Note: the PDK is modified. The flow below ran on ASAP7 with modified .lib files, in which the cells' delays, pin capacitances and power were randomly rescaled. The results are therefore not those of the original ASAP7. The other PDK files (.lef, .gds, wire RC) are unchanged.

<file path="src/rtl/axis_rr_arbiter.sv">
// Round-robin AXI-Stream arbiter: N_SRC sources share one output stream through
// a one-entry output register, with the winning source index tagged on m_tid.
module axis_rr_arbiter #(
    parameter int N_SRC    = 4,
    parameter int DATA_W   = 16,
    parameter int PKT_MODE = 1,
    parameter int ID_W     = $clog2(N_SRC)
) (
    input  logic                    aclk,
    input  logic                    aresetn,
    input  logic [N_SRC-1:0]        s_tvalid,
    output logic [N_SRC-1:0]        s_tready,
    input  logic [N_SRC*DATA_W-1:0] s_tdata,
    input  logic [N_SRC-1:0]        s_tlast,
    output logic                    m_tvalid,
    input  logic                    m_tready,
    output logic [DATA_W-1:0]       m_tdata,
    output logic                    m_tlast,
    output logic [ID_W-1:0]         m_tid,
    output logic                    busy
);

    typedef enum logic {IDLE = 1'b0, GRANT = 1'b1} state_e;

    state_e            state_q, state_d;
    logic [ID_W-1:0]   gnt_q, gnt_d;
    logic [ID_W-1:0]   last_gnt_q, last_gnt_d;
    logic [ID_W-1:0]   pick, scan_idx;
    logic              pick_vld;
    logic              mv_q, mv_d;
    logic              ml_q, ml_d;
    logic [DATA_W-1:0] md_q, md_d;
    logic [ID_W-1:0]   mid_q, mid_d;
    logic              load_en, accept, release_gnt;
    logic [DATA_W-1:0] src_data [N_SRC];

    for (genvar i = 0; i < N_SRC; i++) begin : g_unpack
        assign src_data[i] = s_tdata[i*DATA_W +: DATA_W];
    end

    // Scan from the farthest candidate back toward last_gnt+1 so the nearest
    // requester is written last and wins.
    always_comb begin
        pick     = '0;
        pick_vld = 1'b0;
        scan_idx = '0;
        for (int k = N_SRC; k >= 1; k--) begin
            scan_idx = ID_W'((int'(last_gnt_q) + k) % N_SRC);
            if (s_tvalid[scan_idx]) begin
                pick     = scan_idx;
                pick_vld = 1'b1;
            end
        end
    end

    assign load_en     = !mv_q || m_tready;
    assign accept      = (state_q == GRANT) && load_en && s_tvalid[gnt_q];
    assign release_gnt = accept && ((PKT_MODE == 0) || s_tlast[gnt_q]);

    always_comb begin
        state_d    = state_q;
        gnt_d      = gnt_q;
        last_gnt_d = last_gnt_q;
        case (state_q)
            IDLE: begin
                if (pick_vld) begin
                    gnt_d   = pick;
                    state_d = GRANT;
                end
            end
            GRANT: begin
                if (release_gnt) begin
                    state_d    = IDLE;
                    last_gnt_d = gnt_q;
                end
            end
            default: state_d = IDLE;
        endcase
    end

    // Output register drains on its own, even after the FSM has returned to IDLE.
    always_comb begin
        mv_d  = mv_q;
        md_d  = md_q;
        ml_d  = ml_q;
        mid_d = mid_q;
        if (accept) begin
            mv_d  = 1'b1;
            md_d  = src_data[gnt_q];
            ml_d  = s_tlast[gnt_q];
            mid_d = gnt_q;
        end else if (load_en) begin
            mv_d = 1'b0;
        end
    end

    always_comb begin
        s_tready = '0;
        if (state_q == GRANT) s_tready[gnt_q] = load_en;
    end

    always_ff @(posedge aclk or negedge aresetn) begin
        if (!aresetn) begin
            state_q    <= IDLE;
            gnt_q      <= '0;
            last_gnt_q <= ID_W'(N_SRC - 1);
            mv_q       <= 1'b0;
            md_q       <= '0;
            ml_q       <= 1'b0;
            mid_q      <= '0;
        end else begin
            state_q    <= state_d;
            gnt_q      <= gnt_d;
            last_gnt_q <= last_gnt_d;
            mv_q       <= mv_d;
            md_q       <= md_d;
            ml_q       <= ml_d;
            mid_q      <= mid_d;
        end
    end

    assign m_tvalid = mv_q;
    assign m_tdata  = md_q;
    assign m_tlast  = ml_q;
    assign m_tid    = mid_q;
    assign busy     = (state_q == GRANT);

endmodule

</file>
<file path="config.mk">
export PLATFORM = asap7
export DESIGN_NAME = axis_rr_arbiter
export DESIGN_NICKNAME = d
export VERILOG_FILES = /design/src/rtl/axis_rr_arbiter.sv
export SDC_FILE = /design/constraint.sdc
export NUM_CORES = 1
export LEC_CHECK = 0
export ABC_AREA = 1
export CAP_MARGIN = 30
export CELL_PAD_IN_SITES_DETAIL_PLACEMENT = 0
export CELL_PAD_IN_SITES_GLOBAL_PLACEMENT = 2
export CORE_ASPECT_RATIO = 1.25
export CORE_MARGIN = 1.2
export CORE_UTILIZATION = 34
export CORNER = TC
export DETAILED_ROUTE_END_ITERATION = 10
export DONT_BUFFER_PORTS = 1
export GPL_TIMING_DRIVEN = 0
export PLACE_DENSITY = 0.82
export RECOVER_POWER = 50
export SLEW_MARGIN = 20
export SYNTH_ARGS = -nofsm -noshare
export SYNTH_HDL_FRONTEND = slang
export SYNTH_SLANG_ARGS = --single-unit
export TC_NLDM_LIB_FILES = /design/modified/asap7sc7p5t_AO_RVT_TT_nldm_211120.lib /design/modified/asap7sc7p5t_INVBUF_RVT_TT_nldm_220122.lib /design/modified/asap7sc7p5t_OA_RVT_TT_nldm_211120.lib /design/modified/asap7sc7p5t_SIMPLE_RVT_TT_nldm_211120.lib /design/modified/asap7sc7p5t_SEQ_RVT_TT_nldm_220123.lib
</file>
<file path="constraint.sdc">
# times in ps, capacitances in fF
create_clock -name aclk -period 200 [get_ports aclk]
set_clock_uncertainty 15 [all_clocks]
set_input_delay 0 -clock aclk [delete_from_list [all_inputs] [get_ports aclk]]
set_output_delay 0 -clock aclk [all_outputs]
set_load 2 [all_outputs]
</file>
<file path="asap7_excerpts/config.mk">
# From asap7/config.mk (excerpt)
# The design's config.mk overrides what is set with ?=.
export DONT_USE_CELLS          = *x1p*_ASAP7* *xp*_ASAP7*
export DONT_USE_CELLS          += SDF* ICG*
export PLACE_DENSITY ?= 0.60
export MIN_ROUTING_LAYER       ?= M2
export MIN_CLK_ROUTING_LAYER   ?= M4
export MAX_ROUTING_LAYER       ?= M7
</file>
<file path="asap7_excerpts/tech.lef">
# From asap7/lef/asap7_tech_1x_201209.lef (excerpt)
LAYER M2
  TYPE ROUTING ;
  DIRECTION HORIZONTAL ;
  WIDTH 0.018 ;
  PITCH 0.045 0.036 ;
END M2
LAYER M3
  TYPE ROUTING ;
  DIRECTION VERTICAL ;
  PITCH 0.036 ;
  WIDTH 0.018 ;
END M3
LAYER M4
  TYPE ROUTING ;
  DIRECTION HORIZONTAL ;
  PITCH 0.048 ;
  WIDTH 0.024 ;
END M4
LAYER M5
  TYPE ROUTING ;
  DIRECTION VERTICAL ;
  PITCH 0.048 ;
  WIDTH 0.024 ;
END M5
LAYER M6
  TYPE ROUTING ;
  DIRECTION HORIZONTAL ;
  PITCH 0.064 ;
  WIDTH 0.032 ;
END M6
LAYER M7
  TYPE ROUTING ;
  DIRECTION VERTICAL ;
  PITCH 0.064 ;
  WIDTH 0.032 ;
  TYPE ROUTING ;
  DIRECTION VERTICAL ;
END M7
# From asap7/lef/asap7sc7p5t_28_R_1x_220121a.lef (excerpt)
SITE asap7sc7p5t
  CLASS CORE ;
  SIZE 0.054 BY 0.270 ;
END asap7sc7p5t
</file>
<file path="asap7_excerpts/setRC.tcl">
# From asap7/setRC.tcl (excerpt)
# kohm/um and fF/um, for estimates until the routed wires are extracted.
set_layer_rc -layer M2 -resistance 4.62311E-02 -capacitance 1.84542E-01
set_layer_rc -layer M3 -resistance 3.63251E-02 -capacitance 1.53955E-01
set_layer_rc -layer M4 -resistance 2.03083E-02 -capacitance 1.89434E-01
set_layer_rc -layer M5 -resistance 1.93005E-02 -capacitance 1.71593E-01
set_layer_rc -layer M6 -resistance 1.18619E-02 -capacitance 1.76146E-01
set_layer_rc -layer M7 -resistance 1.25311E-02 -capacitance 1.47030E-01
set_wire_rc -signal -resistance 3.23151E-02 -capacitance 1.73323E-01
set_wire_rc -clock -resistance 5.13971E-02 -capacitance 1.44549E-01
</file>
<file path="asap7_excerpts/modified/cells.lib">
/* Modified .lib (not the original ASAP7 values) */
/* Excerpt of the modified library that the flow read. It holds, for a selection of cell families,
   the type with the most instances after synthesis (run 1). Some cells of the worst setup path
   after synthesis (run 1) are included. Delay tables are given for some arcs of that path, cut to
   the rows and columns near its slews and loads. Of an arc's conditions, only those that set its
   delay on the path are kept. Further tables are examples, with their first few index points only.
   All files have the units and conditions of the first. Everything else is left out. */
/* /design/modified/asap7sc7p5t_AO_RVT_TT_nldm_211120.lib (modified) */
library (asap7sc7p5t_AO_RVT_TT_nldm_211120) {
  delay_model : table_lookup;
  capacitive_load_unit (1,ff);
  leakage_power_unit : "1pW";
  time_unit : "1ps";
  voltage_unit : "1V";
  input_threshold_pct_fall : 50;
  input_threshold_pct_rise : 50;
  nom_voltage : 0.7;
  output_threshold_pct_fall : 50;
  output_threshold_pct_rise : 50;
  slew_lower_threshold_pct_fall : 10;
  slew_lower_threshold_pct_rise : 10;
  slew_upper_threshold_pct_fall : 90;
  slew_upper_threshold_pct_rise : 90;
  lu_table_template (delay_template_7x7_x1) {
    variable_1 : input_net_transition;
    variable_2 : total_output_net_capacitance;
  }
  cell (AOI21x1_ASAP7_75t_R) {
    area : 0.11664;
    leakage_power () {
      value : 99.028;
    }
    pin (Y) {
      direction : output;
      function : "(!A1 * !B) + (!A2 * !B)";
      timing () {
        related_pin : "A1";
        timing_sense : negative_unate;
        timing_type : combinational;
        cell_rise (delay_template_7x7_x1) {
          index_1 ("5, 10");
          index_2 ("0.36, 0.72, 1.44");
          values ( \
            "6.33247, 7.51672, 9.79224", \
            "7.29906, 8.47208, 10.7612" \
          );
        }
      }
    }
    pin (A1) {
      direction : input;
      capacitance : 0.734263;
      rise_capacitance : 0.725228;
      fall_capacitance : 0.734263;
    }
    pin (A2) {
      direction : input;
      capacitance : 0.635771;
      rise_capacitance : 0.635771;
      fall_capacitance : 0.635227;
    }
    pin (B) {
      direction : input;
      capacitance : 0.748684;
      rise_capacitance : 0.748684;
      fall_capacitance : 0.747384;
    }
  }
}
/* /design/modified/asap7sc7p5t_INVBUF_RVT_TT_nldm_220122.lib (modified) */
library (asap7sc7p5t_INVBUF_RVT_TT_nldm_211120) {
  lu_table_template (delay_template_7x7_x1) {
    variable_1 : input_net_transition;
    variable_2 : total_output_net_capacitance;
  }
  cell (BUFx6f_ASAP7_75t_R) {
    area : 0.1458;
    leakage_power () {
      value : 679.392;
    }
    pin (Y) {
      direction : output;
      function : "A";
      timing () {
        related_pin : "A";
        timing_sense : positive_unate;
        timing_type : combinational;
        cell_fall (delay_template_7x7_x1) {
          index_1 ("20, 40");
          index_2 ("2.88, 5.76");
          values ( \
            "24.0243, 26.5312", \
            "30.8193, 33.4506" \
          );
        }
      }
    }
    pin (A) {
      direction : input;
      capacitance : 0.866066;
      rise_capacitance : 0.865217;
      fall_capacitance : 0.866066;
    }
  }
  cell (INVx1_ASAP7_75t_R) {
    area : 0.04374;
    leakage_power () {
      value : 87.4815;
    }
    pin (Y) {
      direction : output;
      function : "!A";
      timing () {
        related_pin : "A";
        timing_sense : negative_unate;
        timing_type : combinational;
        cell_rise (delay_template_7x7_x1) {
          index_1 ("5, 10");
          index_2 ("0.72, 1.44, 2.88");
          values ( \
            "5.38758, 7.67618, 12.1489", \
            "6.7855, 9.0604, 13.5041" \
          );
        }
      }
    }
    pin (A) {
      direction : input;
      capacitance : 0.464946;
      rise_capacitance : 0.464946;
      fall_capacitance : 0.464735;
    }
  }
}
/* /design/modified/asap7sc7p5t_OA_RVT_TT_nldm_211120.lib (modified) */
library (asap7sc7p5t_OA_RVT_TT_nldm_211120) {
  lu_table_template (delay_template_7x7_x1) {
    variable_1 : input_net_transition;
    variable_2 : total_output_net_capacitance;
  }
  power_lut_template (power_template_7x7_x1) {
    variable_1 : input_transition_time;
    variable_2 : total_output_net_capacitance;
  }
  cell (OAI21x1_ASAP7_75t_R) {
    area : 0.11664;
    leakage_power () {
      value : 182.111;
    }
    pin (Y) {
      direction : output;
      function : "(!A1 * !A2) + (!B)";
      timing () {
        related_pin : "A1";
        timing_sense : negative_unate;
        timing_type : combinational;
        cell_rise (delay_template_7x7_x1) {
          index_1 ("5, 10, 20");
          index_2 ("0.72, 1.44, 2.88, 5.76");
          values ( \
            "7.1288, 9.09517, 12.9977, 20.7172", \
            "8.17553, 10.1616, 14.0888, 21.7834", \
            "10.3467, 12.4359, 16.3767, 24.0613" \
          );
        }
      }
      internal_power () {
        related_pin : "B";
        when : "(!A1 * A2)";
        rise_power (power_template_7x7_x1) {
          index_1 ("5, 10");
          index_2 ("0.72, 1.44");
          values ( \
            "0.251612, 0.254314", \
            "0.244283, 0.249177" \
          );
        }
      }
    }
    pin (A1) {
      direction : input;
      capacitance : 0.845424;
      rise_capacitance : 0.845424;
      fall_capacitance : 0.833758;
    }
    pin (A2) {
      direction : input;
      capacitance : 0.723898;
      rise_capacitance : 0.723898;
      fall_capacitance : 0.723841;
    }
    pin (B) {
      direction : input;
      capacitance : 0.950524;
      rise_capacitance : 0.948898;
      fall_capacitance : 0.950524;
    }
  }
  cell (OAI22x1_ASAP7_75t_R) {
    area : 0.1458;
    pin (Y) {
      direction : output;
      function : "(!A1 * !A2) + (!B1 * !B2)";
      timing () {
        related_pin : "B2";
        timing_sense : negative_unate;
        timing_type : combinational;
        when : "(A1 * !A2 * !B1)";
        cell_fall (delay_template_7x7_x1) {
          index_1 ("10, 20");
          index_2 ("0.72, 1.44, 2.88");
          values ( \
            "7.23134, 8.7216, 11.6035", \
            "8.62252, 10.2742, 13.2473" \
          );
        }
      }
    }
    pin (A1) {
      direction : input;
      capacitance : 0.813405;
      rise_capacitance : 0.801207;
      fall_capacitance : 0.813405;
    }
    pin (A2) {
      direction : input;
      capacitance : 0.918232;
      rise_capacitance : 0.918232;
      fall_capacitance : 0.91678;
    }
    pin (B1) {
      direction : input;
      capacitance : 0.743848;
      rise_capacitance : 0.742572;
      fall_capacitance : 0.743848;
    }
    pin (B2) {
      direction : input;
      capacitance : 0.85256;
      rise_capacitance : 0.85256;
      fall_capacitance : 0.840788;
    }
  }
}
/* /design/modified/asap7sc7p5t_SIMPLE_RVT_TT_nldm_211120.lib (modified) */
library (asap7sc7p5t_SIMPLE_RVT_TT_nldm_211120) {
  lu_table_template (delay_template_7x7_x1) {
    variable_1 : input_net_transition;
    variable_2 : total_output_net_capacitance;
  }
  power_lut_template (power_template_7x7_x1) {
    variable_1 : input_transition_time;
    variable_2 : total_output_net_capacitance;
  }
  cell (AND2x2_ASAP7_75t_R) {
    area : 0.08748;
    leakage_power () {
      value : 167.76;
    }
    pin (Y) {
      direction : output;
      function : "(A * B)";
      timing () {
        related_pin : "A";
        timing_sense : positive_unate;
        timing_type : combinational;
        cell_rise (delay_template_7x7_x1) {
          index_1 ("5, 10, 20");
          index_2 ("1.44, 2.88, 5.76");
          values ( \
            "16.2859, 19.289, 24.5067", \
            "17.3011, 20.2952, 25.5329", \
            "19.2359, 22.2248, 27.4492" \
          );
        }
      }
    }
    pin (A) {
      direction : input;
      capacitance : 0.401161;
      rise_capacitance : 0.401161;
      fall_capacitance : 0.390185;
    }
    pin (B) {
      direction : input;
      capacitance : 0.436847;
      rise_capacitance : 0.436601;
      fall_capacitance : 0.436847;
    }
  }
  cell (NAND2x1_ASAP7_75t_R) {
    area : 0.08748;
    leakage_power () {
      value : 77.5502;
    }
    pin (Y) {
      direction : output;
      function : "(!A) + (!B)";
      timing () {
        related_pin : "B";
        timing_sense : negative_unate;
        timing_type : combinational;
        cell_fall (delay_template_7x7_x1) {
          index_1 ("10, 20");
          index_2 ("0.72, 1.44");
          values ( \
            "6.27067, 7.91136", \
            "7.86617, 10.0938" \
          );
        }
      }
      internal_power () {
        related_pin : "B";
        rise_power (power_template_7x7_x1) {
          index_1 ("5, 10");
          index_2 ("0.72, 1.44");
          values ( \
            "0.16675, 0.173383", \
            "0.16019, 0.165387" \
          );
        }
      }
    }
    pin (A) {
      direction : input;
      capacitance : 0.722834;
      rise_capacitance : 0.722834;
      fall_capacitance : 0.696399;
    }
    pin (B) {
      direction : input;
      capacitance : 0.722942;
      rise_capacitance : 0.721855;
      fall_capacitance : 0.722942;
    }
  }
  cell (NOR2x1_ASAP7_75t_R) {
    area : 0.08748;
    leakage_power () {
      value : 96.8341;
    }
    pin (Y) {
      direction : output;
      function : "(!A * !B)";
      timing () {
        related_pin : "A";
        timing_sense : negative_unate;
        timing_type : combinational;
        cell_rise (delay_template_7x7_x1) {
          index_1 ("5, 10, 20");
          index_2 ("0.72, 1.44");
          values ( \
            "9.11622, 11.872", \
            "10.5931, 13.3707", \
            "12.938, 16.0287" \
          );
        }
      }
    }
    pin (A) {
      direction : input;
      capacitance : 0.821115;
      rise_capacitance : 0.790269;
      fall_capacitance : 0.821115;
    }
    pin (B) {
      direction : input;
      capacitance : 0.834088;
      rise_capacitance : 0.834088;
      fall_capacitance : 0.832062;
    }
  }
  cell (TIEHIx1_ASAP7_75t_R) {
    area : 0.04374;
    leakage_power () {
      value : 0.929443;
    }
    pin (H) {
      direction : output;
      function : "1";
    }
  }
  cell (XNOR2x2_ASAP7_75t_R) {
    area : 0.16038;
    leakage_power () {
      value : 331.152;
    }
    pin (Y) {
      direction : output;
      function : "(A * B) + (!A * !B)";
      timing () {
        related_pin : "A";
        timing_sense : positive_unate;
        timing_type : combinational;
        when : "B";
        cell_rise (delay_template_7x7_x1) {
          index_1 ("5, 10");
          index_2 ("1.44, 2.88, 5.76");
          values ( \
            "18.9925, 22.1977, 27.7022", \
            "19.9939, 23.1987, 28.7042" \
          );
        }
      }
    }
    pin (A) {
      direction : input;
      capacitance : 0.924022;
      rise_capacitance : 0.919973;
      fall_capacitance : 0.924022;
    }
    pin (B) {
      direction : input;
      capacitance : 0.893331;
      rise_capacitance : 0.893331;
      fall_capacitance : 0.793982;
    }
  }
}
/* /design/modified/asap7sc7p5t_SEQ_RVT_TT_nldm_220123.lib (modified) */
library (asap7sc7p5t_SEQ_RVT_TT_nldm_220123) {
  lu_table_template (delay_template_7x7) {
    variable_1 : input_net_transition;
    variable_2 : total_output_net_capacitance;
  }
  power_lut_template (passive_power_template_7x1) {
    variable_1 : input_transition_time;
  }
  cell (DFFASRHQNx1_ASAP7_75t_R) {
    area : 0.37908;
    leakage_power () {
      value : 282.784;
    }
    pin (QN) {
      direction : output;
      function : "IQN";
      timing () {
        related_pin : "CLK";
        timing_sense : non_unate;
        timing_type : rising_edge;
        cell_fall (delay_template_7x7) {
          index_1 ("5, 10, 20");
          index_2 ("0.72, 1.44, 2.88");
          values ( \
            "36.6214, 40.6931, 47.0513", \
            "37.8195, 41.9005, 48.2618", \
            "40.1696, 44.2518, 50.6143" \
          );
        }
      }
    }
    pin (CLK) {
      direction : input;
      capacitance : 0.476786;
      rise_capacitance : 0.476786;
      fall_capacitance : 0.474929;
      internal_power () {
        when : "(!D * !RESETN * !SETN * !QN)";
        rise_power (passive_power_template_7x1) {
          index_1 ("5, 10");
          values ( \
            "0.18691, 0.184876" \
          );
        }
      }
    }
    pin (D) {
      direction : input;
      capacitance : 0.578529;
      rise_capacitance : 0.578529;
      fall_capacitance : 0.575518;
    }
    pin (RESETN) {
      direction : input;
      capacitance : 0.761984;
      rise_capacitance : 0.761984;
      fall_capacitance : 0.759444;
    }
    pin (SETN) {
      direction : input;
      capacitance : 1.11183;
      rise_capacitance : 1.10956;
      fall_capacitance : 1.11183;
    }
    ff (IQN,IQNN) {
      clear : "!SETN";
      clocked_on : "CLK";
      next_state : "!D";
      preset : "!RESETN";
    }
  }
}
</file>
(results with the modified .lib)
Yosys cells after proc, flatten, opt, wreduce, memory -nomap -nowiden:

Cells that the tools add are included.

* $add $sub $neg: 4
* magnitude comparators: 7
* multiplexer cells: 31
* bitwise logic cells: 3
* reductions and logical operators: 9

Operators with widths (number)
* $bmux 16 s2: 1
* $mux 16: 2
* $lt 2x3->1 const B: 5
* $mux 1: 15
* $bmux 1 s2: 6
* $mux 2: 4
* $add 2x1->2 const B: 2
* $add 2x2->2 const B: 2
* $and 4x4->4: 1
* $logic_and 1x1->1: 4
* $mux 4: 1
* $reduce_and 2->1: 2
* $ge 3x3->1 const B: 1
* $not 2->3: 1
* $demux 1 s2: 1
* $ge 2x1->1 const B: 1
* $pmux 1 s2: 1
* $reduce_bool 2->1: 1
* $logic_not 1->1: 1
* $logic_or 1x1->1: 1
* $not 1->1: 1

* flip-flop bits (word level): 25
* input bits: 75
* output and inout port bits: 25
* logic and storage cells: 61

Depth between registers and ports, before layout:

Gate-level depths: netlist (run 1).

* word-level depth: 9
* gate-level depth with buffers: 9

Worst setup path after synthesis (run 1):

OpenSTA, ideal clock, no wires.

* path type: reg-to-reg
* start: reg gnt_q[0]
* end: reg md_q[10], in the netlist m_tdata[10]
* data arrival time: 167.0 ps
* path slack: 4.5 ps
* stages on the path, launching flop included: 9
* buffers on the path: 3
* period minus slack after synthesis: 195.5 ps
* path through: DFFASRHQNx1 -> BUFx6f -> NAND2x1 -> OAI22x1 -> OAI21x1 -> BUFx6f -> BUFx6f -> NAND2x1 -> OAI21x1

* cells in the longest elaborated chain, start to end: 4
* elaborated cells between the ends (all ways): 7

Ends and longest elaborated chain
* from (decl): line 26 `logic [ID_W-1:0] gnt_q, gnt_d;`
* from (signal assigned): line 113 `gnt_q <= gnt_d;`
* $not 2->3 (not written as such): line 89 `md_d = src_data[gnt_q];`
* $bmux 16 s2: line 89
* $mux 16 (not written as such) (2 in a row): line 89
* to (signal assigned): line 116 `md_q <= md_d;`
* to (decl): line 32 `logic [DATA_W-1:0] md_q, md_d;`

Parallel ways exist; a longest one is shown, timed or not. The select of a mux whose other input is x is not followed.
A chain may end at the register's enable or synchronous reset.

Worst setup path in the final report (run 1):

* start: reg gnt_q[0]
* end: reg md_q[11], in the netlist m_tdata[11]

The elaborated chain is that of the path after synthesis.

Cells and area after synthesis (run 1), for the excerpt's cell types:

Instances and area
* NAND2x1: number 39, total area 3.412 µm²
* INVx1: number 34, total area 1.487 µm²
* OAI21x1: number 29, total area 3.383 µm²
* DFFASRHQNx1: number 25, total area 9.477 µm²
* AOI21x1: number 22, total area 2.566 µm²
* AND2x2: number 19, total area 1.662 µm²
* BUFx6f: number 8, total area 1.166 µm²
* NOR2x1: number 5, total area 0.437 µm²
* OAI22x1: number 2, total area 0.292 µm²
* XNOR2x2: number 1, total area 0.160 µm²
* TIEHIx1: number 1, total area 0.044 µm²
* types not in the excerpt (12): number 55, total area 5.949 µm²
* all cells: number 240, total area 30.035 µm²

Cell delays on the worst setup path before layout (run 1):

OpenSTA, ideal clock, no wires.

* path type: reg-to-reg
* clock arrival at the launching flip-flop: 0.0 ps

Arc by arc
* DFFASRHQNx1: timing arc CLK to QN, edges rise to fall, input transition 0.0 ps, output load 1.76 fF, cell delay 40.9 ps, output arrival 40.9 ps
* BUFx6f: timing arc A to Y, edges fall to fall, input transition 21.0 ps, output load 4.77 fF, cell delay 26.0 ps, output arrival 66.9 ps
* NAND2x1: timing arc A to Y, edges fall to rise, input transition 11.6 ps, output load 2.06 fF, cell delay 14.1 ps, output arrival 81.0 ps
* OAI22x1: timing arc B2 to Y, edges rise to fall, input transition 19.4 ps, output load 0.83 fF, cell delay 8.8 ps, output arrival 89.8 ps
* OAI21x1: timing arc A1 to Y, edges fall to rise, input transition 9.7 ps, output load 2.45 fF, cell delay 12.8 ps, output arrival 102.6 ps
* BUFx6f: timing arc A to Y, edges rise to rise, input transition 19.8 ps, output load 6.72 fF, cell delay 25.7 ps, output arrival 128.3 ps
* BUFx6f: timing arc A to Y, edges rise to rise, input transition 16.2 ps, output load 8.08 fF, cell delay 25.5 ps, output arrival 153.9 ps
* NAND2x1: timing arc B to Y, edges rise to fall, input transition 18.3 ps, output load 0.95 fF, cell delay 8.3 ps, output arrival 162.1 ps
* OAI21x1: timing arc B to Y, edges fall to rise, input transition 9.4 ps, output load 0.58 fF, cell delay 4.9 ps, output arrival 167.0 ps

* data arrival time: 167.0 ps
* data required time: 171.5 ps
* path slack: 4.5 ps

(results with the modified .lib)
==> summary.txt, run 1 <==
Run status
  – Status: finished, violations left
  – Violated checks: hold timing, setup timing

Logic synthesis
  – Most frequent cell after synthesis: NAND2x1
  – Synth Instances: 240
  – Ys async rst share: 1.00
  – Synth area leader: DFFASRHQNx1
  – Synthesized flop and latch total: 25
  – Netlist cell types: 23
  – Yosys top cell area share: 0.316
  – Syn Area/Cell: 0.125 µm²
  – Ys flop type: DFFASRHQNx1
  – Yosys warnings: 1
  – Top cells by area, synth: DFFASRHQNx1, NAND2x1, OAI21x1
  – Synth cell count leaders: NAND2x1, INVx1, OAI21x1
  – Post-Syn Area: 30.0 µm²
  – Sequential area share after synthesis: 0.316

Routing
  – DRT iter0 DRCs: 36
  – M2 WL: 325 µm
  – Routed wire length on M4: 84 µm
  – WL M3: approximately 530 µm
  – First drt pass iteration count: 3
  – Routed WL: 1030 µm
  – Wire length per cell: 1.86 µm
  – Antenna Nets Post-Route: 0
  – Vias per inst: 5.68
  – Total number of vias: 3166
  – Drt drc: 0

Global route
  – First-pass GRT wire length: 1290 µm
  – Total track usage: 0.0727
  – Pin count of the biggest net entering global routing: 26
  – Gr ovfl total: 0
  – Number of global-route vias before repair: about 2700

Worst setup path
  – Worst-path fanout max: 10
  – Critical path class: register to register
  – Critical path data required time: between 200 and 250 ps
  – Critical Path Start Type: register
  – Crit path DAT: 246 ps
  – Critical Path Sink Type: register
  – Reg2Reg Depth: 9

Pwr
  – Leakage: 54.4 nW
  – Power Density: around 21000 nW/µm²
  – Comb pwr share: 0.765
  – Sequential share of power: 0.174
  – Total power draw: 0.00108 W
  – Switch share: 0.516
  – Clock power share: 0.061
  – Peak VDD IR: 5630 µV
  – Internal power: around 0.00052 W
  – P_sw: 0.000560 W

Flow run
  – Max-cap violations: 0

Finish
  – Post-layout util: 0.597
  – Proportion of layout cells with a drive suffix above 1: 0.557
  – Synth-to-layout area growth: 69.5%
  – Design area: slightly above 50 µm²
  – Ant diodes: 0
  – Nets@finish: approximately 560

Placed design
  – GPL Wtd Cong: 0.520
  – Placed Instance Area: 33.3 µm²
  – HPWL after DPL: about 570 µm
  – Port Buffers: 0

Clocking
  – Max Root-Sink Buffers: 2
  – H-Tree Depth: 1
  – Number of CTS-inserted buffers: 3
  – Root buffer selected by CTS: BUFx2
  – Clk pin slew, worst setup/hold paths: approximately 57 ps
  – CTS tree: done
  – Worst-Skew Late Latency: around 60 ps
  – Clk sinks: 25

STA
  – RSZ-0062 raised after global routing: yes
  – WHS: -46.4 ps
  – Slew Viols, Final: 0
  – Final period util: 1.04
  – Final setup fails: 20
  – Fmax: 4.79 GHz
  – Fin crit period: 209 ps
  – Final worst slack: -8.92 ps
  – Slew of the pin with the lowest slew margin: 138 ps
  – Final hold violations: 16
  – Slew HR: 0.570

Die
  – Initial Utilization: 0.352
  – Row Count: 38
  – IO Count: 100
  – Horiz. Die Dim: 10.8 µm
  – Die footprint: 139 µm²
  – Die Height: 12.9 µm
  – CORE AREA: 85.3 µm²

Worst hold path
  – Cell depth of the worst hold path: 4
  – HP Class: input pin to register
## critical path, cell delays in order, from the launching register on
cell and delay, ps:
DFFASRHQNx1 51, INVx2 10, BUFx12f 20, NAND2x2 11
OAI22x1 9, OAI21x1 15, BUFx6f 26, BUFx6f 25
NAND2x1 9, OAI21x1 5
## area by class of cell
class / count / area [µm²]
plain buffers: 18 / 2.55
flip-flops and latches: 25 / 9.48
repair buffers: 213 / 16.3
multi-input cells: 161 / 17.1
fillers: 413 / 34.4
inverters: 35 / 1.65
tie cells: 25 / 1.09
clock inverters: 1 / 0.350
well taps: 76 / 2.22
clock buffers: 3 / 0.219
## cells in the final DEF (no fill, tap or decap), drive strengths merged, types with 2 or more instances in the layout
master	n
BUF	234
NAND2	41
INV	35
OAI21	29
DFFASRHQN	25
TIEHI	25
AOI21	22
AO21	21
AND2	19
AO22	16
NOR2	5
OAI22	2
## cell families after synthesis
logic type      after synthesis  share of synthesized area
compound gates               94                      0.358
xor+xnor                      2                     0.0107
simple gates                 65                      0.193
buf+inv                      53                      0.121
other cells                   1                    0.00146
flops                        25                      0.316
## per-stage QoR
stage | worst slack (ps) | TNS [ps] | cells
final | -8.92 | -123 | 557
after global routing | -16.7 | -286 | 557
after CTS | -10.3 | -145 | 456
after detailed placement | -11.5 | -133 | 340
after global placement | -10.9 | -132 | 340
after floorplan | 4.47 | 0 | 264
## routing by layer
| layer | track usage | part of all wire | vias up |
|---|---|---|---|
| M5 | 0.0315 | 0.089 | 0 |
| M7 | 0 | 0 | - |
| M3 | 0.156 | 0.51 | 217 |
| M4 | 0.0142 | 0.081 | 72 |
| M1 | - | - | 1237 |
| M2 | 0.151 | 0.31 | 1640 |
| M6 | 0 | 0 | 0 |
## state kept, by name (all words and copies together) (netlist names)
register and cells:
m_tid 2, last_gnt_q 2, gnt_q 2, m_tdata 16
busy 1, m_tlast 1, m_tvalid 1
## final timing paths
| path | startpoint | end | slack [ps] |
|---|---|---|---|
| worst max-delay path | gnt_q[0] | m_tdata[11] | -9 |
| worst min-delay path | s_tdata[11] | m_tdata[11] | -46 |
| worst max register to register | gnt_q[0] | m_tdata[11] | -9 |
| worst min register to register | m_tvalid | m_tvalid | 22 |
| max in group asynchronous | aresetn | last_gnt_q[0] | 106 |
| min in group asynchronous | aresetn | m_tdata[2] | 8 |
## power by group through the flow
stage | Clock (W) | Sequential (W) | Combinational [W]
4_1_cts | 0.0000686 | 0.000187 | 0.000794
6_report | 0.0000663 | 0.000188 | 0.000830
5_1_grt | 0.0000724 | 0.000192 | 0.000879
3_3_place_gp | 0 | 0.000191 | 0.000679
3_5_place_dp | 0 | 0.000191 | 0.000683
2_1_floorplan | 0 | 0.000189 | 0.000598
## repair_timing
action                                 CTS  global route
gates resized for setup                 15             7
pin swaps                                1             2
endpoints found under the hold margin   50            21
setup endpoints to repair               22            28
hold buffers                           101           101
setup buffers                           10             0
gates cloned                             1             0
No activity file was read; power rests on OpenSTA's default activity.
==> run 2: changes to the inputs <==
--- a/config.mk
+++ b/config.mk
@@ -18,6 +18,7 @@
 export GPL_TIMING_DRIVEN = 0
 export PLACE_DENSITY = 0.82
 export RECOVER_POWER = 50
+export SKIP_LAST_GASP = 1
 export SLEW_MARGIN = 20
 export SYNTH_ARGS = -nofsm -noshare
 export SYNTH_HDL_FRONTEND = slang
(results with the modified .lib)
==> summary.txt, run 2 (same netlist as run 1, synthesis figures left out) <==
STA
  – Slew Viols, Final: 0 (unchanged)
  – Final worst slack: -8.90 ps (+0.0297 ps)
  – Fin crit period: 209 ps (-0.0297 ps)
  – Final setup fails: 20 (unchanged)
  – Slew of the pin with the lowest slew margin: 138 ps (-0.00246 ps)
  – Fmax: 4.79 GHz (about the same)
  – RSZ-0062 raised after global routing: yes
  – WHS: -46.5 ps (-0.0748 ps)
  – Final period util: 1.04 (about the same)
  – Final hold violations: 16 (unchanged)
  – Slew HR: 0.570 (about the same)

Pwr
  – Power Density: 21300 nW/µm² (about the same)
  – Total power draw: 0.00108 W (-0.10%)
  – Peak VDD IR: 5630 µV (about the same)
  – Leakage: 54.3 nW (-0.12%)

Global route
  – M2 usage: 0.151 (unchanged)
  – Gr ovfl total: 0 (unchanged)
  – Number of global-route vias before repair: 2675 (unchanged)
  – Pin count of the biggest net entering global routing: 26 (unchanged)
  – Total track usage: 0.0727 (unchanged)
  – GRT Max-Usage Layer: M3
  – GRT M3 Usage: 0.156 (unchanged)
  – GR Util M4: 0.0142 (unchanged)
  – First-pass GRT wire length: 1290 µm (unchanged)

Finish
  – Nets@finish: 557 (unchanged)
  – Ant diodes: 0 (unchanged)
  – Synth-to-layout area growth: 69.5% (about the same)
  – Max FFs per register: 16 (unchanged)
  – Commonest non-fill, non-tap cell in the layout: BUFx2
  – Post-layout util: 0.597 (about the same)
  – Commonest cells after routing, fill and taps aside: BUFx2, NAND2x1, INVx1, OAI21x1
  – Proportion of layout cells with a drive suffix above 1: 0.557 (unchanged)
  – Design area: 50.9 µm² (about the same)

Placed design
  – GPL Wtd Cong: 0.520 (unchanged)
  – Port Buffers: 0 (unchanged)
  – HPWL after DPL: 572 µm (unchanged)
  – Placed Instance Area: 33.3 µm² (unchanged)

Die
  – Horiz. Die Dim: 10.8 µm (unchanged)
  – IO Count: 100 (unchanged)
  – Die Height: 12.9 µm (unchanged)
  – Initial Utilization: 0.352 (unchanged)
  – CORE AREA: 85.3 µm² (unchanged)
  – Row Count: 38 (unchanged)
  – Die footprint: 139 µm² (unchanged)

Worst setup path
  – Critical path, cell by cell: INVx2 -> BUFx12f -> NAND2x2 -> OAI22x1 -> OAI21x1 -> BUFx6f -> BUFx6f -> NAND2x1 -> OAI21x1
  – Critical Path Sink Type: register
  – CP max stage delay: 51 ps (about the same)
  – Critical Path Start Type: register
  – Crit path DAT: 246 ps (about the same)
  – CP max-delay cell: DFFASRHQNx1
  – Critical path class: register to register
  – Worst-path fanout max: 10 (unchanged)
  – Critical path data required time: 237 ps (about the same)

Clocking
  – Max Root-Sink Buffers: 2 (unchanged)
  – CTS tree: done
  – Clk pin slew, worst setup/hold paths: 57 ps (about the same)
  – Clk sinks: 25 (unchanged)
  – Number of CTS-inserted buffers: 3 (unchanged)
  – Worst-Skew Late Latency: 59 ps (about the same)
  – Root buffer selected by CTS: BUFx2
  – H-Tree Depth: 1 (unchanged)

Run status
  – Violated checks: hold timing, setup timing
  – Status: finished, violations left

Flow run
  – Max-cap violations: 0 (unchanged)

Routing
  – DRT iter0 DRCs: 41 (+14%)
  – Total number of vias: 3160 (-0.19%)
  – Routed WL: 1030 µm (unchanged)
  – First drt pass iteration count: 3 (unchanged)
  – Antenna Nets Post-Route: 0 (unchanged)
  – Drt drc: 0 (unchanged)
  – Vias per inst: 5.67 (-0.19%)
  – Wire length per cell: 1.86 µm (unchanged)

Worst hold path
  – HP Class: input pin to register
-- run 2: cell count changes in the layout (fill, tap and decap cells not counted) --
cell   change
BUFx2      +1
BUFx3      -1
-- run 2: stage by stage --
stage | worst slack, ps | instances | setup TNS [ps]
2_1_floorplan | 4.47 | 264 | 0
3_3_place_gp | -10.9 | 340 | -132
3_5_place_dp | -11.5 | 340 | -133
4_1_cts | -10.3 | 456 | -145
5_1_grt | -16.7 | 557 | -287
6_report | -8.90 | 557 | -123
-- run 2: report_power, final --
part | switching [W] | internal (W) | total, W
registers | 0.0000205 | 0.000168 | 0.000188
logic | 0.000488 | 0.000340 | 0.000829
clock network | 0.0000510 | 0.0000153 | 0.0000664
total | 0.000560 | 0.000524 | 0.00108
-- run 2: what timing repair did --
item | in CTS | in global routing
cloned | 1 | 0
hold endpoints to repair | 50 | 21
setup buffers | 10 | 0
pin swaps | 1 | 2
setup endpoints to repair | 22 | 28
hold buffers | 101 | 101
resized for setup | 15 | 6
-- run 2: path summary, 6_finish.rpt --
check / from / end / slack [ps] / cells after the start
setup / recovery: gnt_q[0] / m_tdata[11] / -9 / 9
hold / removal: s_tdata[11] / m_tdata[11] / -47 / 4
setup reg to reg: gnt_q[0] / m_tdata[11] / -9 / 9
hold reg to reg: m_tvalid / m_tvalid / 22 / 1
max in group asynchronous: aresetn / last_gnt_q[0] / 106 / 4
min in group asynchronous: aresetn / m_tdata[2] / 8 / 4
-- run 2: area by class of cell --
type                    instances  area [µm²]
clock inverters                 1       0.350
well taps                      76        2.22
flip-flops and latches         25        9.48
tie cells                      25        1.09
repair buffers                213        16.3
plain buffers                  18        2.54
multi-input cells             161        17.1
clock buffers                   3       0.219
fillers                       414        34.4
inverters                      35        1.65
-- run 2: metal layers --
layer / up-vias / wire length, µm
M7: - / 0
M1: 1237 / -
M5: 0 / 91
M2: 1637 / 325
M4: 72 / 85
M6: 0 / 0
M3: 214 / 531
-- run 2: worst max-delay path: cells and delay by family, from the launching register on --
| kind | cells | cell delay, ps |
|---|---|---|
| DFF | 1 | 51 |
| AOI/OAI and AO/OA | 3 | 30 |
| and+or+nand+nor | 2 | 20 |
| buffers and inverters | 4 | 81 |
==> run 3: changes to the inputs <==
--- a/config.mk
+++ b/config.mk
@@ -16,7 +16,7 @@
 export DETAILED_ROUTE_END_ITERATION = 10
 export DONT_BUFFER_PORTS = 1
 export GPL_TIMING_DRIVEN = 0
-export PLACE_DENSITY = 0.82
+export PLACE_DENSITY_LB_ADDON = 0.12
 export RECOVER_POWER = 50
 export SKIP_LAST_GASP = 1
 export SLEW_MARGIN = 20
(results with the modified .lib)
==> summary.txt, run 3 (same netlist as run 1, synthesis figures left out) <==
Routing
  – Uppermost layer routed: M5
  – Total number of vias: 3120 (-1.3%)
  – Vias per inst: 5.62 (-0.91%)
  – WL M3: 531 µm (unchanged)
  – Routed WL: 997 µm (-3.6%)
  – Antenna Nets Post-Route: 0 (unchanged)
  – Routed wire length on M4: 76 µm (-11%)
  – Wire length per cell: 1.80 µm (-3.2%)
  – Drt drc: 0 (unchanged)
  – DRT iter0 DRCs: 33 (-20%)
  – First drt pass iteration count: 3 (unchanged)
  – M2 WL: 306 µm (-5.8%)

Clocking
  – Clk pin slew, worst setup/hold paths: 48 ps (-9 ps)
  – CTS tree: done
  – Max Root-Sink Buffers: 2 (unchanged)
  – Root buffer selected by CTS: BUFx2
  – Clk sinks: 25 (unchanged)
  – Worst-Skew Late Latency: 56 ps (-3 ps)
  – H-Tree Depth: 1 (unchanged)
  – Number of CTS-inserted buffers: 3 (unchanged)

Die
  – CORE AREA: 85.3 µm² (unchanged)
  – Row Count: 38 (unchanged)
  – Horiz. Die Dim: 10.8 µm (unchanged)
  – Initial Utilization: 0.352 (unchanged)
  – Die Height: 12.9 µm (unchanged)
  – Die footprint: 139 µm² (unchanged)
  – IO Count: 100 (unchanged)

Pwr
  – P_sw: 0.000551 W (-1.6%)
  – Sequential share of power: 0.175 (about the same)
  – Peak VDD IR: 5750 µV (+2.1%)
  – Comb pwr share: 0.773 (+0.008)
  – Clock power share: 0.052 (-0.009)
  – Internal power: 0.000521 W (-0.57%)
  – Power Density: 21200 nW/µm² (-0.49%)
  – Leakage: 54.4 nW (+0.26%)
  – Switch share: 0.514 (-0.00255)

Finish
  – Layout filler cell count: 454 (+9.7%)
  – Nets@finish: 555 (-0.36%)
  – Ant diodes: 0 (unchanged)
  – Synth-to-layout area growth: 68.4%
  – Max FFs per register: 16 (unchanged)
  – Commonest cells after routing, fill and taps aside: BUFx2, NAND2x1, INVx1, OAI21x1
  – Commonest non-fill, non-tap cell in the layout: BUFx2
  – Proportion of layout cells with a drive suffix above 1: 0.551 (-0.00602)

Placed design
  – Port Buffers: 0 (unchanged)
  – HPWL after DPL: 583 µm (+1.8%)
  – GPL Wtd Cong: 0.525 (+1.0%)

Global route
  – Pin count of the biggest net entering global routing: 26 (unchanged)
  – Gr ovfl total: 0 (unchanged)
  – First-pass GRT wire length: 1270 µm (-1.3%)
  – Total track usage: 0.0725 (-0.000234)
  – Number of global-route vias before repair: 2683 (+0.30%)

Worst setup path
  – R2R Path Start: gnt_q[0]
  – Worst-path fanout max: 10 (unchanged)
  – Reg2Reg Depth: 9 (unchanged)
  – Critical path data required time: 231 ps (-6 ps)
  – CP startpoint: gnt_q[0]
  – Crit path DAT: 238 ps (-8 ps)
  – Critical path class: register to register
  – Worst setup path endpoint: m_tdata[11]
  – Critical Path Sink Type: register
  – Critical Path Start Type: register
  – R2r setup slk: -7 ps (+2 ps)
  – R2r endpoint: m_tdata[11]

STA
  – Setup_tns: -77.7 ps (+45.8 ps)
  – Fmax: 4.84 GHz (+1.0%)
  – Slew Viols, Final: 0 (unchanged)
  – RSZ-0062 raised after global routing: yes
  – Slew HR: 0.591 (+0.0216)
  – Slew of the pin with the lowest slew margin: 131 ps (-6.90 ps)
  – Fin crit period: 207 ps (-2.15 ps)
  – Final hold violations: 16 (unchanged)
  – Final period util: 1.03 (-0.0108)
  – WHS: -43.3 ps (+3.23 ps)
  – Final setup fails: 18 (-10%)
  – Final worst slack: -6.74 ps (+2.15 ps)

Worst hold path
  – Cell depth of the worst hold path: 4 (unchanged)
  – HP Class: input pin to register

Run status
  – Violated checks: hold timing, setup timing
  – Status: finished, violations left

Flow run
  – Max-cap violations: 0 (unchanged)
==> run 3: cell count changes in the layout (fill, tap and decap cells not counted), sizes merged <==
cell	change
BUF	-2
CKINVDC	-1
INV	+1
==> run 3: per-layer routing <==
metal | up-vias | track usage
M7 | - | 0
M6 | 0 | 0
M5 | 0 | 0.0363
M4 | 68 | 0.0172
M3 | 192 | 0.160
M2 | 1627 | 0.137
M1 | 1233 | -
==> run 3: critical path: stages, from the launching register on <==
cell and delay [ps]:
DFFASRHQNx1 50, INVx2 10, BUFx12f 20, NAND2x2 11
OAI22x1 9, OAI21x1 16, BUFx6f 26, BUFx12f 23
NAND2x1 8, OAI21x1 5
==> run 3: worst min path at each step <==
stage / from / endpoint
after detailed placement: aresetn / m_tdata[8]
final: s_tdata[7] / m_tdata[7]
after global placement: aresetn / m_tdata[8]
after global routing: s_tdata[5] / m_tdata[5]
after CTS: s_tdata[23] / m_tdata[7]
after floorplan: aresetn / last_gnt_q[0]
==> run 3: through the flow <==
| stage | worst slack (ps) | instances | utilization | area (µm²) | total power [W] |
|---|---|---|---|---|---|
| 6_report | -6.74 | 555 | 0.593 | 50.6 | 0.00107 |
| 5_1_grt | -14.5 | 555 | 0.593 | 50.6 | 0.00113 |
| 4_1_cts | -6.37 | 456 | 0.511 | 43.6 | 0.00106 |
| 3_5_place_dp | -12.5 | 340 | 0.390 | 33.3 | 0.000879 |
| 3_3_place_gp | -11.3 | 340 | 0.390 | 33.3 | 0.000874 |
| 2_1_floorplan | 4.47 | 264 | - | 31.1 | 0.000787 |
==> run 3: power groups by stage <==
stage,Clock [W],Combinational (W),Sequential [W]
after CTS,0.0000570,0.000817,0.000187
after global placement,0,0.000683,0.000191
after global routing,0.0000623,0.000881,0.000191
after floorplan,0,0.000598,0.000189
after detailed placement,0,0.000688,0.000191
final,0.0000559,0.000828,0.000188
==> run 3: layout make-up <==
type,instances,area [µm²],area share
clock buffer,3,0.219,0.00432
multi-input combinational,161,17.1,0.338
inverter,35,1.63,0.0323
sequential,25,9.48,0.187
timing repair buffer,214,16.4,0.325
tap,76,2.22,0.0438
clock inverter,1,0.0437,0.000865
buffer,15,2.36,0.0467
tie,25,1.09,0.0216
==> run 3: repair_timing <==
| item | CTS | global route |
|---|---|---|
| hold buffers | 101 | 101 |
| pin swaps | 4 | 4 |
| setup endpoints to repair | 25 | 26 |
| gates resized for setup | 21 | 3 |
| endpoints found under the hold margin | 50 | 19 |
| setup buffers | 12 | 0 |
| cloned | 1 | 0 |
